$ cat src/rtl/rs_dispatch.sv
// Reservation station for one functional-unit class: holds issued ops, wakes
// up operands from the result broadcast bus, and dispatches the oldest ready op
// into a registered exec port that holds stable under back-pressure.
module rs_dispatch #(
  parameter int unsigned NUM_ENT = 3,
  parameter int unsigned DATA_W  = 8,
  parameter int unsigned TAG_W   = 4,
  parameter int unsigned ROB_W   = 3
) (
  input  logic              clk1,
  input  logic              rst_n,
  input  logic              flush,
  input  logic              iss_valid,
  output logic              iss_ready,
  input  logic [3:0]        iss_func,
  input  logic [TAG_W-1:0]  iss_rd,
  input  logic [ROB_W-1:0]  iss_rob,
  input  logic              iss_s1_rdy,
  input  logic [DATA_W-1:0] iss_s1_val,
  input  logic [TAG_W-1:0]  iss_s1_tag,
  input  logic              iss_s2_rdy,
  input  logic [DATA_W-1:0] iss_s2_val,
  input  logic [TAG_W-1:0]  iss_s2_tag,
  input  logic              cdb_valid,
  input  logic [TAG_W-1:0]  cdb_tag,
  input  logic [DATA_W-1:0] cdb_data,
  output logic              exec_b,
  input  logic              exec_ready,
  output logic [2:0]        rs_index,
  output logic [DATA_W-1:0] rs1_data,
  output logic [DATA_W-1:0] rs2_data,
  output logic [3:0]        func,
  output logic [ROB_W-1:0]  rob_ind,
  output logic [TAG_W-1:0]  rd
);

  // Entry storage
  logic [NUM_ENT-1:0] valid;
  logic [NUM_ENT-1:0] sent;
  logic [NUM_ENT-1:0] s1_rdy;
  logic [NUM_ENT-1:0] s2_rdy;
  logic [DATA_W-1:0]  s1_val [NUM_ENT];
  logic [DATA_W-1:0]  s2_val [NUM_ENT];
  logic [TAG_W-1:0]   s1_tag [NUM_ENT];
  logic [TAG_W-1:0]   s2_tag [NUM_ENT];
  logic [3:0]         e_func [NUM_ENT];
  logic [TAG_W-1:0]   e_rd   [NUM_ENT];
  logic [ROB_W-1:0]   e_rob  [NUM_ENT];
  // age[i][j] = 1 means entry i is older than entry j
  logic [NUM_ENT-1:0] age    [NUM_ENT];

  // Combinational control
  logic [NUM_ENT-1:0] alloc_oh;
  logic               alloc_hit;
  logic               alloc_en;
  logic [NUM_ENT-1:0] cand;
  logic [NUM_ENT-1:0] older;
  logic [NUM_ENT-1:0] sel_oh;
  logic               sel_hit;
  logic [2:0]         sel_idx;
  logic [DATA_W-1:0]  sel_s1;
  logic [DATA_W-1:0]  sel_s2;
  logic [3:0]         sel_func;
  logic [TAG_W-1:0]   sel_rd;
  logic [ROB_W-1:0]   sel_rob;
  logic [NUM_ENT-1:0] ret_oh;
  logic               load;
  logic               retire;
  logic               new_s1_rdy;
  logic               new_s2_rdy;
  logic [DATA_W-1:0]  new_s1_val;
  logic [DATA_W-1:0]  new_s2_val;

  assign iss_ready = ~&valid;
  assign alloc_en  = iss_valid && iss_ready;
  assign load      = !exec_b || exec_ready;
  assign retire    = exec_b && exec_ready;

  // Issue bypass: a source broadcast in the issue cycle is captured as ready
  always_comb begin
    new_s1_rdy = iss_s1_rdy;
    new_s1_val = iss_s1_val;
    new_s2_rdy = iss_s2_rdy;
    new_s2_val = iss_s2_val;
    if (!iss_s1_rdy && cdb_valid && (cdb_tag == iss_s1_tag)) begin
      new_s1_rdy = 1'b1;
      new_s1_val = cdb_data;
    end
    if (!iss_s2_rdy && cdb_valid && (cdb_tag == iss_s2_tag)) begin
      new_s2_rdy = 1'b1;
      new_s2_val = cdb_data;
    end
  end

  // Lowest-index free entry for allocation
  always_comb begin
    alloc_oh  = '0;
    alloc_hit = 1'b0;
    for (int unsigned i = 0; i < NUM_ENT; i++) begin
      if (!valid[i] && !alloc_hit) begin
        alloc_hit   = 1'b1;
        alloc_oh[i] = 1'b1;
      end
    end
  end

  // Oldest ready candidate: one with no older candidate in the age matrix
  always_comb begin
    cand  = valid & ~sent & s1_rdy & s2_rdy;
    older = '0;
    for (int unsigned i = 0; i < NUM_ENT; i++) begin
      for (int unsigned j = 0; j < NUM_ENT; j++) begin
        if (j != i && cand[j] && age[j][i]) older[i] = 1'b1;
      end
    end
    sel_oh  = cand & ~older;
    sel_hit = |cand;
  end

  // Mux selected entry fields and decode the retiring index
  always_comb begin
    sel_idx  = '0;
    sel_s1   = '0;
    sel_s2   = '0;
    sel_func = '0;
    sel_rd   = '0;
    sel_rob  = '0;
    ret_oh   = '0;
    for (int unsigned i = 0; i < NUM_ENT; i++) begin
      if (sel_oh[i]) begin
        sel_idx  = i[2:0];
        sel_s1   = s1_val[i];
        sel_s2   = s2_val[i];
        sel_func = e_func[i];
        sel_rd   = e_rd[i];
        sel_rob  = e_rob[i];
      end
      ret_oh[i] = (rs_index == i[2:0]);
    end
  end

  // Entry state, age matrix and exec output register
  always_ff @(posedge clk1 or negedge rst_n) begin
    if (!rst_n) begin
      valid    <= '0;
      sent     <= '0;
      s1_rdy   <= '0;
      s2_rdy   <= '0;
      for (int unsigned i = 0; i < NUM_ENT; i++) begin
        s1_val[i] <= '0;
        s2_val[i] <= '0;
        s1_tag[i] <= '0;
        s2_tag[i] <= '0;
        e_func[i] <= '0;
        e_rd[i]   <= '0;
        e_rob[i]  <= '0;
        age[i]    <= '0;
      end
      exec_b   <= 1'b0;
      rs_index <= '0;
      rs1_data <= '0;
      rs2_data <= '0;
      func     <= '0;
      rob_ind  <= '0;
      rd       <= '0;
    end else if (flush) begin
      valid  <= '0;
      sent   <= '0;
      exec_b <= 1'b0;
      for (int unsigned i = 0; i < NUM_ENT; i++) age[i] <= '0;
    end else begin
      for (int unsigned i = 0; i < NUM_ENT; i++) begin
        if (retire && ret_oh[i]) valid[i] <= 1'b0;
        if (valid[i] && !s1_rdy[i] && cdb_valid && (s1_tag[i] == cdb_tag)) begin
          s1_rdy[i] <= 1'b1;
          s1_val[i] <= cdb_data;
        end
        if (valid[i] && !s2_rdy[i] && cdb_valid && (s2_tag[i] == cdb_tag)) begin
          s2_rdy[i] <= 1'b1;
          s2_val[i] <= cdb_data;
        end
        if (load && sel_hit && sel_oh[i]) sent[i] <= 1'b1;
        // The new entry clears its own row (younger than all); every other
        // row gains the new column, which also overwrites stale history.
        if (alloc_en && alloc_oh[i]) begin
          valid[i]  <= 1'b1;
          sent[i]   <= 1'b0;
          s1_rdy[i] <= new_s1_rdy;
          s1_val[i] <= new_s1_val;
          s1_tag[i] <= iss_s1_tag;
          s2_rdy[i] <= new_s2_rdy;
          s2_val[i] <= new_s2_val;
          s2_tag[i] <= iss_s2_tag;
          e_func[i] <= iss_func;
          e_rd[i]   <= iss_rd;
          e_rob[i]  <= iss_rob;
          age[i]    <= '0;
        end else if (alloc_en) begin
          age[i] <= age[i] | alloc_oh;
        end
      end
      if (load) begin
        exec_b <= sel_hit;
        if (sel_hit) begin
          rs_index <= sel_idx;
          rs1_data <= sel_s1;
          rs2_data <= sel_s2;
          func     <= sel_func;
          rob_ind  <= sel_rob;
          rd       <= sel_rd;
        end
      end
    end
  end

endmodule

$ cat config.mk
export PLATFORM = ihp-sg13g2
export DESIGN_NAME = rs_dispatch
export DESIGN_NICKNAME = d
export VERILOG_FILES = /design/src/rtl/rs_dispatch.sv
export SDC_FILE = /design/constraint.sdc
export NUM_CORES = 1
export LEC_CHECK = 0
export BUFFER_PORTS_ARGS = -buffer_cell sg13g2_buf_4
export CAP_MARGIN = 20
export CORE_AREA = 18 18 171 174
export DETAILED_ROUTE_END_ITERATION = 10
export DIE_AREA = 0 0 189 192
export PLACE_DENSITY = 0.88
export RECOVER_POWER = 100
export SLEW_MARGIN = 20
export SYNTH_ARGS = -nofsm -noshare
export SYNTH_HDL_FRONTEND = slang
export SYNTH_SLANG_ARGS = --single-unit
$ cat constraint.sdc
create_clock -name clk1 -period 3.4 [get_ports clk1]
set_input_delay 0.17 -clock clk1 [delete_from_list [all_inputs] [get_ports clk1]]
set_output_delay 0.17 -clock clk1 [all_outputs]
set_load 0.01 [all_outputs]
==> results, run 1 <==
- The total placed cells including tap cells is 890.
- The flow ran to the end, but the final reports show violations.
- The die span in x is 189 um.
- The instance count of the mapped netlist is 791.
- The final reports fail on fanout limit.
- The most repeated cell in the gate-level netlist after synthesis is dfrbpq_1.
- The final routed DRC violation total is 0.
- The critical path capture point type is a flop.
- After layout, the worst setup slack is 1.067 ns.
- The routed via count is 7248.
- The number of H-tree branching levels is 5.
- The final number of setup-violating endpoints is 0.
- The critical path buffer and inverter count is 2.
- The count of yosys warnings during synthesis is 1.
- The length in cells of the worst reg-to-reg path is 7.
- The initial antenna violation count is 1.
- The layout filler cell count is 890.
- The worst hold margin is 0.02058 ns.
- The TritonCTS clock tree is done.
- Yosys attributes the largest share of cell area to dfrbpq_1 (51%), mux2_1 (13%), a22oi_1 (5.4%).
- In this run the core area contains 41 standard-cell rows.
- The clock root buffer master is buf_8.
- The synthesized netlist net count is 846.
- Once the clock tree was built, the setup fixing pass inserted 0 buffers.
- Registers take 7495 um^2.
- The first TritonRoute pass finished after 5 iterations.
- Setup slack on the worst reg-to-reg path comes out at 1.07 ns.
- Across the run, the number of max-cap violations was 0.
- For this floorplan the total number of well-tap instances is 0.
- The most frequently used flop master after synthesis is dfrbpq_1.
- The synthesized netlist contains 32 unique library cells.
- In the final layout, the share of cells above drive strength 1 is 10.47%.
- In this run the tool buffered the top-level ports with 85 buffer cells.
- The global-route wire length before repair is 51850 um.
- For the worst-skew pair, the clock arrives at the later sink with an insertion delay of 0.37 ns.
- By startpoint and endpoint, the worst setup path is classified as reg -> reg.
- The aggregate global-route resource usage is 12.69%.
- OpenSTA, run right after detailed placement, puts the worst setup slack at 1.320 ns.
- The headroom to the max-slew limit is 69.00%.
- The maximum ir drop on the vdd rail is 0.004190 V.
- The max-slew violation count is 0.
- The routed via count divided by cell count is 7.441.
- The vertical extent of the die is 192 um.
- The summed instance area of the synthesized netlist is 14670 um^2.
- Routability-driven placement finished with a final weighted congestion of 0.5206.
- Summing the sequential cell areas from Yosys gives 51.12% of the chip area.
- In this run, the number of DRC markers left after iteration 0 of detailed routing was 614.
- The clock period could shrink to 2.333 ns.
- The clock slew seen by the registers of the worst setup and hold paths is 0.03 ns.
- The routed wirelength normalized by instance count is 36.37 um.
- 0 antenna diodes ended up in the layout.
- The startpoint identified for the worst register-to-register timing path is valid[0].
- The actual slew at the worst max-slew pin is 0.7773 ns.
- In this run the worst setup path begins at valid[0].
- The post-synthesis register bit count is 153.
- Counting instances in the post-synthesis netlist gives the leading cell types as dfrbpq_1 (153), mux2_1 (107), a22oi_1 (73).
- For the worst setup path, the data required time is 3.59 ns.
- The endpoint of the lowest-slack register-to-register path is func[0].
- The number of failing hold endpoints at the final stage is 0.
- From synthesis to final layout, the design area changed by 19.62%.
- Entering global routing, the biggest net connects 17 pins.
- CTS saw 153 sinks.
- The cell type of the slowest stage on the worst timing path is a221oi_1.
- In this run the biggest area consumer among cell types represents 51.12% of the synthesized area.
- The area of combinational cells with multiple inputs is 5957 um^2.
- The startpoint of the most critical hold path is iss_s1_tag[2].
- The type of element launching the critical path is a flop.
- The final net count is 1024.
- The mean instance size in the synthesized netlist is 18.54 um^2.
- In this design, the largest share of critical-path delay is due to compound AO/OA/AOI/OAI gates.
- The via count of the first global-routing pass is 7141.
- 87 I/O pins were placed.
- The floorplan step defined a die boundary enclosing 36290 um^2.
- The cell count along the critical path is 7.
- The part of the cycle the worst path needs is 68.63%.
- The initial core utilization is 62.00%.
- In this run the standard cell core region covers 23660 um^2.
- Based on the critical path, the design can be clocked at up to 0.4286 GHz.
- Buffers inserted during clock tree synthesis total 49.
- The aggregate negative setup slack is 0 ns.
- Data arrives at the worst endpoint at 2.53 ns.
- Along the worst path, the maximum fanout reaches 8.
- The power density over the cells is 363.4 nW/um^2.
- Setup repair after global routing left no endpoint under its margin.
- The static leakage is 543.0 nW.
- The non-filler instance count after layout is 974.
- Gates resized during post-CTS repair numbered 0.
- The timing endpoint of the critical path is func[0].
- dfrbpq_1 takes more of the synthesized area than any other cell.
- The delay of the slowest cell on the worst path is 0.65 ns.
- The total overflow left after global routing is 0.
- The count of nets left with antenna violations after detail routing is 0.
- The max-fanout violation count is 1.
- The detailed-route wire length is 35420 um.
- The signal on the critical path passes through nor2b_1, nand4_1, a221oi_1, buf_1, buf_1, a221oi_1, a22oi_1.
- The final setup skew is 0.01703 ns.
- The HPWL after detailed placement is 22690 um.
- The number of buffers between clock root and the deepest sink is 3.
- The worst hold-check path type is in -> reg.
- The number of hold buffers added after CTS is 15.
[worst min path at each step]
| stage | endpoint | cells after the start |
|---|---|---|
| 2_1_floorplan | sent[1] | 2 |
| 3_3_place_gp | sent[2] | 2 |
| 3_5_place_dp | rd[0] | 2 |
| 4_1_cts | e_func[9] | 1 |
| 5_1_grt | s1_tag[6] | 2 |
| 6_report | s1_tag[10] | 2 |
[flip-flops by register name (all words and copies together) (netlist names)]
| register | flops |
|---|---|
| age | 6 |
| e_rob | 9 |
| s2_tag | 12 |
| e_rd | 12 |
| s2_val | 24 |
| rs1_data | 8 |
| sent | 3 |
| e_func | 12 |
| s1_rdy | 3 |
| rs_index | 2 |
| exec_b | 1 |
| func | 4 |
| s1_val | 24 |
| valid | 3 |
| s2_rdy | 3 |
| rd | 4 |
| rob_ind | 3 |
| rs2_data | 8 |
| s1_tag | 12 |
[cells by family (layout without fill, tap and decap cells)]
kind of cell           after synthesis  in the layout  synth area share (%)
AO/OA/AOI/OAI                      174            174                 12.94
other                                1              1               0.04950
buffers and inverters              135            318                 8.130
flip-flops                         153            153                 51.12
multiplexers                       107            107                 13.24
AND/OR/NAND/NOR                    194            194                 11.85
XOR/XNOR                            27             27                 2.673
[worst reg2reg max path: cells and delay by family, from the launching register on]
family                 cells  stage delay, ns
buffers and inverters      2            0.59
and+or+nand+nor            2            0.32
DFF                        1            0.25
AOI/OAI and AO/OA          3            1.01
[final cells by class]
class | instances | share of cell area (%)
flip-flops and latches | 153 | 42.72
clock buffers | 49 | 8.574
inverters | 63 | 1.955
tie cells | 1 | 0.04137
clock inverters | 7 | 0.2172
repair buffers | 199 | 12.53
multi-input cells | 502 | 33.95
[placed cells by master (no fill, tap or decap), types with 30 or more instances in the layout]
cell type,Yosys,routed
mux2_1,107,107
a21oi_1,41,43
inv_1,63,70
nor2_1,32,32
nand3_1,49,49
a221oi_1,30,30
buf_1,27,102
dfrbpq_1,153,153
buf_8,6,33
buf_4,9,51
a22oi_1,73,73
[power by group]
| group | total, mW | internal, mW | switching (mW) |
|---|---|---|---|
| Sequential | 3.37 | 3.14 | 0.228 |
| Combinational | 0.953 | 0.477 | 0.477 |
| Clock | 2.05 | 1.40 | 0.649 |
| Total | 6.38 | 5.02 | 1.35 |
[per-layer routing]
metal | vias up | global-route usage (%) | wire length [um]
Metal1 | 3301 | - | -
Metal2 | 3510 | 33.09 | 17440
Metal3 | 429 | 18.79 | 15100
Metal4 | 8 | 0.8043 | 2827
Metal5 | - | 0 | 47
[metrics by stage]
| step | total power, mW | util, % | instance area (um^2) |
|---|---|---|---|
| 2_1_floorplan | 3.867 | - | 14670 |
| 6_report | 6.376 | 74.16 | 17540 |
| 5_1_grt | 6.565 | 74.16 | 17540 |
| 4_1_cts | 6.346 | 73.82 | 17460 |
| 3_5_place_dp | 4.294 | 66.26 | 15670 |
| 3_3_place_gp | 4.252 | 66.26 | 15670 |
(Power assumes the default switching activity.)
==> inputs of run 2 (changes only) <==
CORE_AREA = 18 18 177 180   (was 18 18 171 174)
DIE_AREA = 0 0 195 198   (was 0 0 189 192)
PLACE_DENSITY = 0.82   (was 0.88)
clock period = 2.4 ns   (was 3.4 ns; I/O delays follow)
==> run 2 against run 1 <==
Effect of this change:
- the run still ends with fanout limit unresolved
- critical path depth up 4
- non-clock buffer count is 31 higher
- via count down 3.5%
- design area up 2.5%
- count of clock-buffer cells in the layout stayed put
- cell count up 3.2%
- global-route usage fell by 1.4 points
- register-to-register slack got worse by 0.70 ns
- critical path type is now in -> reg
==> results, run 2 (same netlist as run 1, synthesis figures left out) <==
- STA classifies the critical path startpoint as an input port.
- After clock tree synthesis, the setup repair step added 0 buffers.
- After routing, the total negative slack on setup checks comes to 0 ns.
- The combinational share of power is 14.9%.
- At the worst endpoint, the arrival time is 2.29 ns.
- No sink is reached through more buffers than the 3 on the longest clock path.
- The core footprint is 25150 um^2.
- The length in cells of the worst reg-to-reg path is 8.
- Internal power comes to 7.155 mW.
- VDD sags by at most 0.004771 V.
- The critical path capture point type is a flop.
- The share of final-layout standard cells stronger than drive strength 1 is 10.35%.
- The initial antenna violation count was 0.
- The clock tree synthesis step divided the H-tree into 5 levels.
- During tapcell insertion the tool placed 0 well taps.
- In this run, the number of DRC markers left after iteration 0 of detailed routing was 432.
- With fillers left out, the area of the finished cells amounts to 17980 um^2.
- The most common library cell in the layout ignoring fill and taps is dfrbpq_1.
- In the global route stage, overall resource usage came out at 11.24%.
- Based on the critical path, the design can be clocked at up to 0.4893 GHz.
- The shortest clock period the worst path allows after layout is 2.044 ns.
- In this run the critical register-to-register path is launched from valid[0].
- The endpoint of the lowest-slack register-to-register path is s2_val[19].
- The die span in x is 195 um.
- The initial core utilization is 58.32%.
- The min-delay analysis places its worst path in the category in -> reg.
- The tightest hold path in the finished design has a slack of 0.05851 ns.
- The startpoint of the most critical hold path is iss_s2_val[6].
- The pre-antenna-repair detailed-routing pass consisted of 4 iterations.
- Dividing the detail-routed via count by the number of cells gives 6.961.
- The count of nets left with antenna violations after detail routing is 0.
- The HPWL after detailed placement is 22640 um.
- Once placement finished, the instance area stood at 15770 um^2.
- The final routed DRC violation total is 0.
- The final design utilization is 71.49%.
- The non-filler instance count after layout is 1005.
- At the end of the flow, the number of nets in the layout was 1055.
- The clock network burns 32.2% of the power.
- The run finished, with violations left.
- Setup violations remaining at the end of the flow were counted as 0.
- The max-slew violation count was 0.
- The headroom to the max-slew limit is 76.13%.
- The net switching component of the power is 1.801 mW.
- In the final layout, the registers with the most flip-flops are s1_val x24, s2_val x24.
- The number of top-level design ports is 87.
- The global-route wire length before repair is 49880 um.
- The die is 198 um tall.
- The power share of the sequential group is 53.0%.
- The power density over the cells is 498.2 nW/um^2.
- The floorplan die area is 38610 um^2.
- The clock arrives with 0.01293 ns of skew.
- Summing internal, switching and leakage power gives 8.957 mW.
- Summed over all cells, the static leakage comes to 608.8 nW.
- The number of antenna diodes is 0.
- The number of gates resized after cts is 0.
- Routability-driven placement finished with a final weighted congestion of 0.5138.
- Global routing finished with a remaining overflow of 0.
- The TritonCTS clock tree is done.
- The final setup slack of the worst path is 0.3563 ns.
- The number of hold buffers added after CTS is 47.
- Entering global routing, the biggest net connects 17 pins.
- The fraction of power spent switching nets is 20.11%.
- The part of the cycle the worst path needs is 85.15%.
- Data on the critical path is required at its endpoint by 2.65 ns.
- The via count of the first global-routing pass is 7110.
- At the pin with the least slew margin, the transition time is 0.5985 ns.
- The timing endpoint of the critical path is s2_val[19].
- The max-fanout violation count is 1.
- The number of buffers created by CTS is 49.
- The clock network latency to the later pin of the worst-skew pair is 0.38 ns.
- The final route contains 6996 vias.
- Dividing the detail-routed wire length by the instance count gives 32.14 um.
- The final reports fail on fanout limit.
- The initialized floorplan defines 42 standard-cell rows.
- The number of failing hold endpoints at the final stage came to 0.
- For this block, the routed nets add up to 32300 um of wire.
- The total placed cells including tap cells is 902.
- The top cell types in the final layout, fill and taps aside, are dfrbpq_1 (153), buf_1 (109), mux2_1 (107), a22oi_1 (73), inv_1 (70).
- Timing analysis after detailed placement gives a worst setup slack of 0.6756 ns.
- The critical path in this run is classified as in -> reg.
- Across all register-to-register paths, the minimum setup slack is 0.37 ns.
- The number of port buffers is 85.
- The top fanout value on the critical path is 8.
- Setup repair after global routing left no endpoint under its margin.
- The max-cap check violation count is 0.
- Clock-pin slew was measured on the worst setup and hold paths at 0.03 ns.
- The clock root buffer master is buf_8.
- Counting every sink on the clock net gives 153.
- Tracing the worst setup path back leads to its startpoint at flush.
- From synthesis to final layout, the design area changed by 22.58%.
[run 2: cell count changes in the layout (fill, tap and decap cells not counted)]
cell | previous run | this run
buf_1 | 102 | 109
buf_4 | 51 | 53
dlygate4sd2_1 | 18 | 21
dlygate4sd3_1 | 28 | 47
[run 2: final cells by class]
class,instances,area (um^2)
clock buffers,49,1504
clock inverters,7,38.10
fillers,1018,7171
inverters,63,342.9
multi-input cells,502,5957
flip-flops and latches,153,7495
tie cells,1,7.258
repair buffers,230,2633
[run 2: worst min-delay path by stage]
| stage | end | slack (ns) | cells after the start |
|---|---|---|---|
| 2_1_floorplan | age[0] | 0.22 | 0 |
| 3_3_place_gp | exec_b | 0.28 | 2 |
| 3_5_place_dp | exec_b | 0.28 | 2 |
| 4_1_cts | s2_val[6] | 0.03 | 3 |
| 5_1_grt | s2_val[14] | 0.03 | 3 |
| 6_report | s2_val[6] | 0.06 | 3 |
[run 2: metal layers]
metal / up-vias / track usage, % / routed length [um]
Metal1: 3370 / - / -
Metal2: 3261 / 28.29 / 16060
Metal3: 354 / 17.03 / 13880
Metal4: 11 / 1.171 / 2264
Metal5: - / 0 / 88
[run 2: critical path, cell delays in order]
cell,delay (ns)
dlygate4sd3_1,0.35
buf_4,0.11
buf_1,0.15
nor2_1,0.16
buf_1,0.17
a21oi_1,0.26
buf_1,0.25
buf_1,0.19
a21oi_1,0.06
a22oi_1,0.08
dlygate4sd3_1,0.39
[run 2: power groups by stage]
| stage | Sequential (mW) | Combinational (mW) | Clock [mW] |
|---|---|---|---|
| after floorplan | 4.72 | 0.761 | 0 |
| after global placement | 4.76 | 1.28 | 0 |
| after detailed placement | 4.78 | 1.30 | 0 |
| after CTS | 4.77 | 1.40 | 2.87 |
| after global routing | 4.80 | 1.45 | 3.00 |
| final | 4.75 | 1.33 | 2.88 |
==> inputs of run 3 (changes only) <==
CORE_AREA = 18 18 242 134   (was 18 18 177 180)
DIE_AREA = 0 0 260 152   (was 0 0 195 198)
SLEW_MARGIN = 5   (was 20)
==> run 3 against run 2 <==
Effect of this change:
- the run still ends with fanout limit unresolved
- cell count decreased by 0.30%
- design area down 0.44%
- die area grew 2.4%
- register-to-register slack worse by 0.22 ns
- sequential power hardly changed
- combinational power about the same
- critical path depth decreased by 3
- sequential share of layout area is 0.19 points higher
- via count is 0.29% higher
- power rose by 0.55%
- global-route usage increased by 0.20 points
- flip-flop and latch count unchanged
- critical path type is now reg -> reg
- largest power group unchanged
==> results, run 3 (same netlist as run 1, synthesis figures left out) <==
- The flow ran to the end, but the final reports show violations.
- The checks that failed: fanout limit.
- The required time reported for the critical path endpoint is 2.65 ns.
- The via count of the first global-routing pass is 7143.
- No sink is reached through more buffers than the 3 on the longest clock path.
- In this run the clock root is driven by a buf_8.
- Final hold analysis gives a worst-case slack of 0.01923 ns.
- The initial core utilization is 57.82%.
- The number of port buffers is 85.
- In this run the static leakage power is 622.1 nW.
- The final critical path takes up 93.60% of the cycle.
- The number of failing hold endpoints at the final stage was 0.
- Global routing consumed, over all layers together, 11.44% of the routing resources.
- The HPWL after detailed placement is 24430 um.
- The maximum ir drop on the vdd rail is 0.01013 V.
- The initial antenna violation count came to 0.
- The die is 152 um tall.
- After detailed routing, the average wire length per cell comes to 34.59 um.
- Clock latency on the worst-skew pair, taken at its later pin, is 0.37 ns.
- In this run the worst hold path is classified as in -> reg.
- From synthesis to final layout, the design area changed by 22.03%.
- Setup violations remaining at the end of the flow were counted as 0.
- The routed via count divided by cell count is 7.002.
- In the layout the commonest cells are dfrbpq_1 (153), buf_1 (114), mux2_1 (107), a22oi_1 (73), inv_1 (70).
- The first routing iteration left 521 violations.
- The final routed DRC violation total is 0.
- The H-tree was split into 5 levels.
- Broken down by cell family, the worst path's largest delay share belongs to simple AND/OR/NAND/NOR gates.
- The detailed router placed 7016 vias in this run.
- In this run the horizontal extent of the chip is 260 um.
- In this run the power density over the cells is 503.2 nW/um^2.
- Row generation in the floorplan step produced 30 rows.
- The count of nets left with antenna violations after detail routing is 0.
- The area of combinational cells with multiple inputs is 5962 um^2.
- In this run the tightest slew margin relative to its limit is 68.36%.
- The signal on the critical path passes through nand2b_1, nor2_1, a21oi_2, buf_1, buf_1, a21oi_1, a22oi_1, dlygate4sd3_1.
- The worst setup path is captured at a flop.
- The actual slew at the worst max-slew pin is 0.7933 ns.
- Across the whole layout, storage elements account for 7495 um^2.
- 87 I/O pins were placed.
- The post-route total power is 9.006 mW.
- The placer congestion estimate is 0.5081.
- Buffers inserted during clock tree synthesis total 49.
- The post-place instance area is 15790 um^2.
- For this run, the detailed router's first-pass iteration total came to 4.
- 0 antenna diodes ended up in the layout.
- The design received a total of 0 well taps at floorplan.
- Across the run, the number of max-cap violations was 0.
- STA classifies the critical path startpoint as a flop.
- For this run the aggregate overflow at the end of global routing stands at 0.
- Static timing analysis puts the maximum clock frequency at 0.4451 GHz.
- The largest registers in the layout are s1_val x24, s2_val x24.
- Entering global routing, the biggest net connects 17 pins.
- The share of final-layout standard cells stronger than drive strength 1 is 10.38%.
- Clock-pin slew was measured on the worst setup and hold paths at 0.03 ns.
- The worst reg2reg path startpoint is valid[0].
- Along the worst path, the maximum fanout reaches 8.
- The die covers 39520 um^2.
- The max-slew violation count was 0.
- The layout filler cell count is 1078.
- The most common library cell in the layout ignoring fill and taps is dfrbpq_1.
- The cell repeated most along the worst path is buf_1.
- For the final routed database, the setup TNS stands at 0 ns.
- TritonCTS built the clock tree.
- By startpoint and endpoint, the worst setup path is classified as reg -> reg.
- The final setup skew is 0.01467 ns.
- In this run the most critical hold path is launched from iss_s1_val[3].
- The first global-routing pass estimated 52610 um of wire.
- The clock sink count is 153.
- The final net count is 1052.
- The arrival time reported for the critical path endpoint is 2.50 ns.
- The shortest clock period the worst path allows after layout is 2.247 ns.
- The cell area after layout is 17900 um^2.
- At the end of the flow the core is filled with cells to 70.56%.
- The critical path contains buffers and inverters numbering 3 combined.
- The routed design has 34660 um of wire.
- The largest single stage delay on the critical path is 0.49 ns.
- The max-fanout violation count is 1.
- The number of gates resized after cts is 0.
- The cell type of the slowest stage on the worst timing path is nor2_1.
- The core region is 25370 um^2.
- The start point of the critical path is valid[0].
- Setup repair after global routing left no endpoint under its margin.
==> run 3: metal layers <==
metal   up-vias  global-route usage [%]  wire length [um]
Metal2     3341                   26.26             16250
Metal1     3357                       -                 -
Metal5        -                 0.08610                85
Metal3      311                   19.82             16670
Metal4        7                  0.2970              1642
==> run 3: repair_timing <==
item / in CTS / in global routing
endpoints found under the hold margin: 77 / 0
setup buffers: 0 / 0
endpoints found under the setup margin: 0 / 0
hold buffers: 44 / 0
==> run 3: worst paths after layout <==
check / to / slack (ns) / cells past startpoint
setup / recovery: s2_val[18] / 0.15 / 8
setup reg to reg: s2_val[18] / 0.15 / 8
hold / removal: s1_val[19] / 0.02 / 3
hold reg to reg: rs2_data[4] / 0.29 / 2
min in group asynchronous: rs1_data[4] / 0.47 / 2
max in group asynchronous: s2_val[3] / 1.15 / 5
==> run 3: final cells by class <==
type	instances	share of cell area (%)
tie	1	0.04055
timing repair buffer	227	14.23
clock buffer	49	8.404
clock inverter	7	0.2129
inverter	63	1.916
multi-input combinational	502	33.31
sequential	153	41.88
==> run 3: tightest hold or removal path, cell delays in order <==
cell	delay, ns
buf_4	0.06
a21oi_1	0.09
a22oi_1	0.07
==> run 3: through the flow <==
step           cells  setup slack (ns)
6_report        1002            0.1535
4_1_cts         1002            0.2973
3_3_place_gp     902            0.6337
2_1_floorplan    791             1.202
5_1_grt         1002           0.03745
3_5_place_dp     902            0.6009
==> run 3: power breakdown <==
group	switching, mW	total [mW]	internal [mW]
sequential	0.301	4.76	4.46
clock	0.922	2.91	1.98
combinational	0.644	1.34	0.699
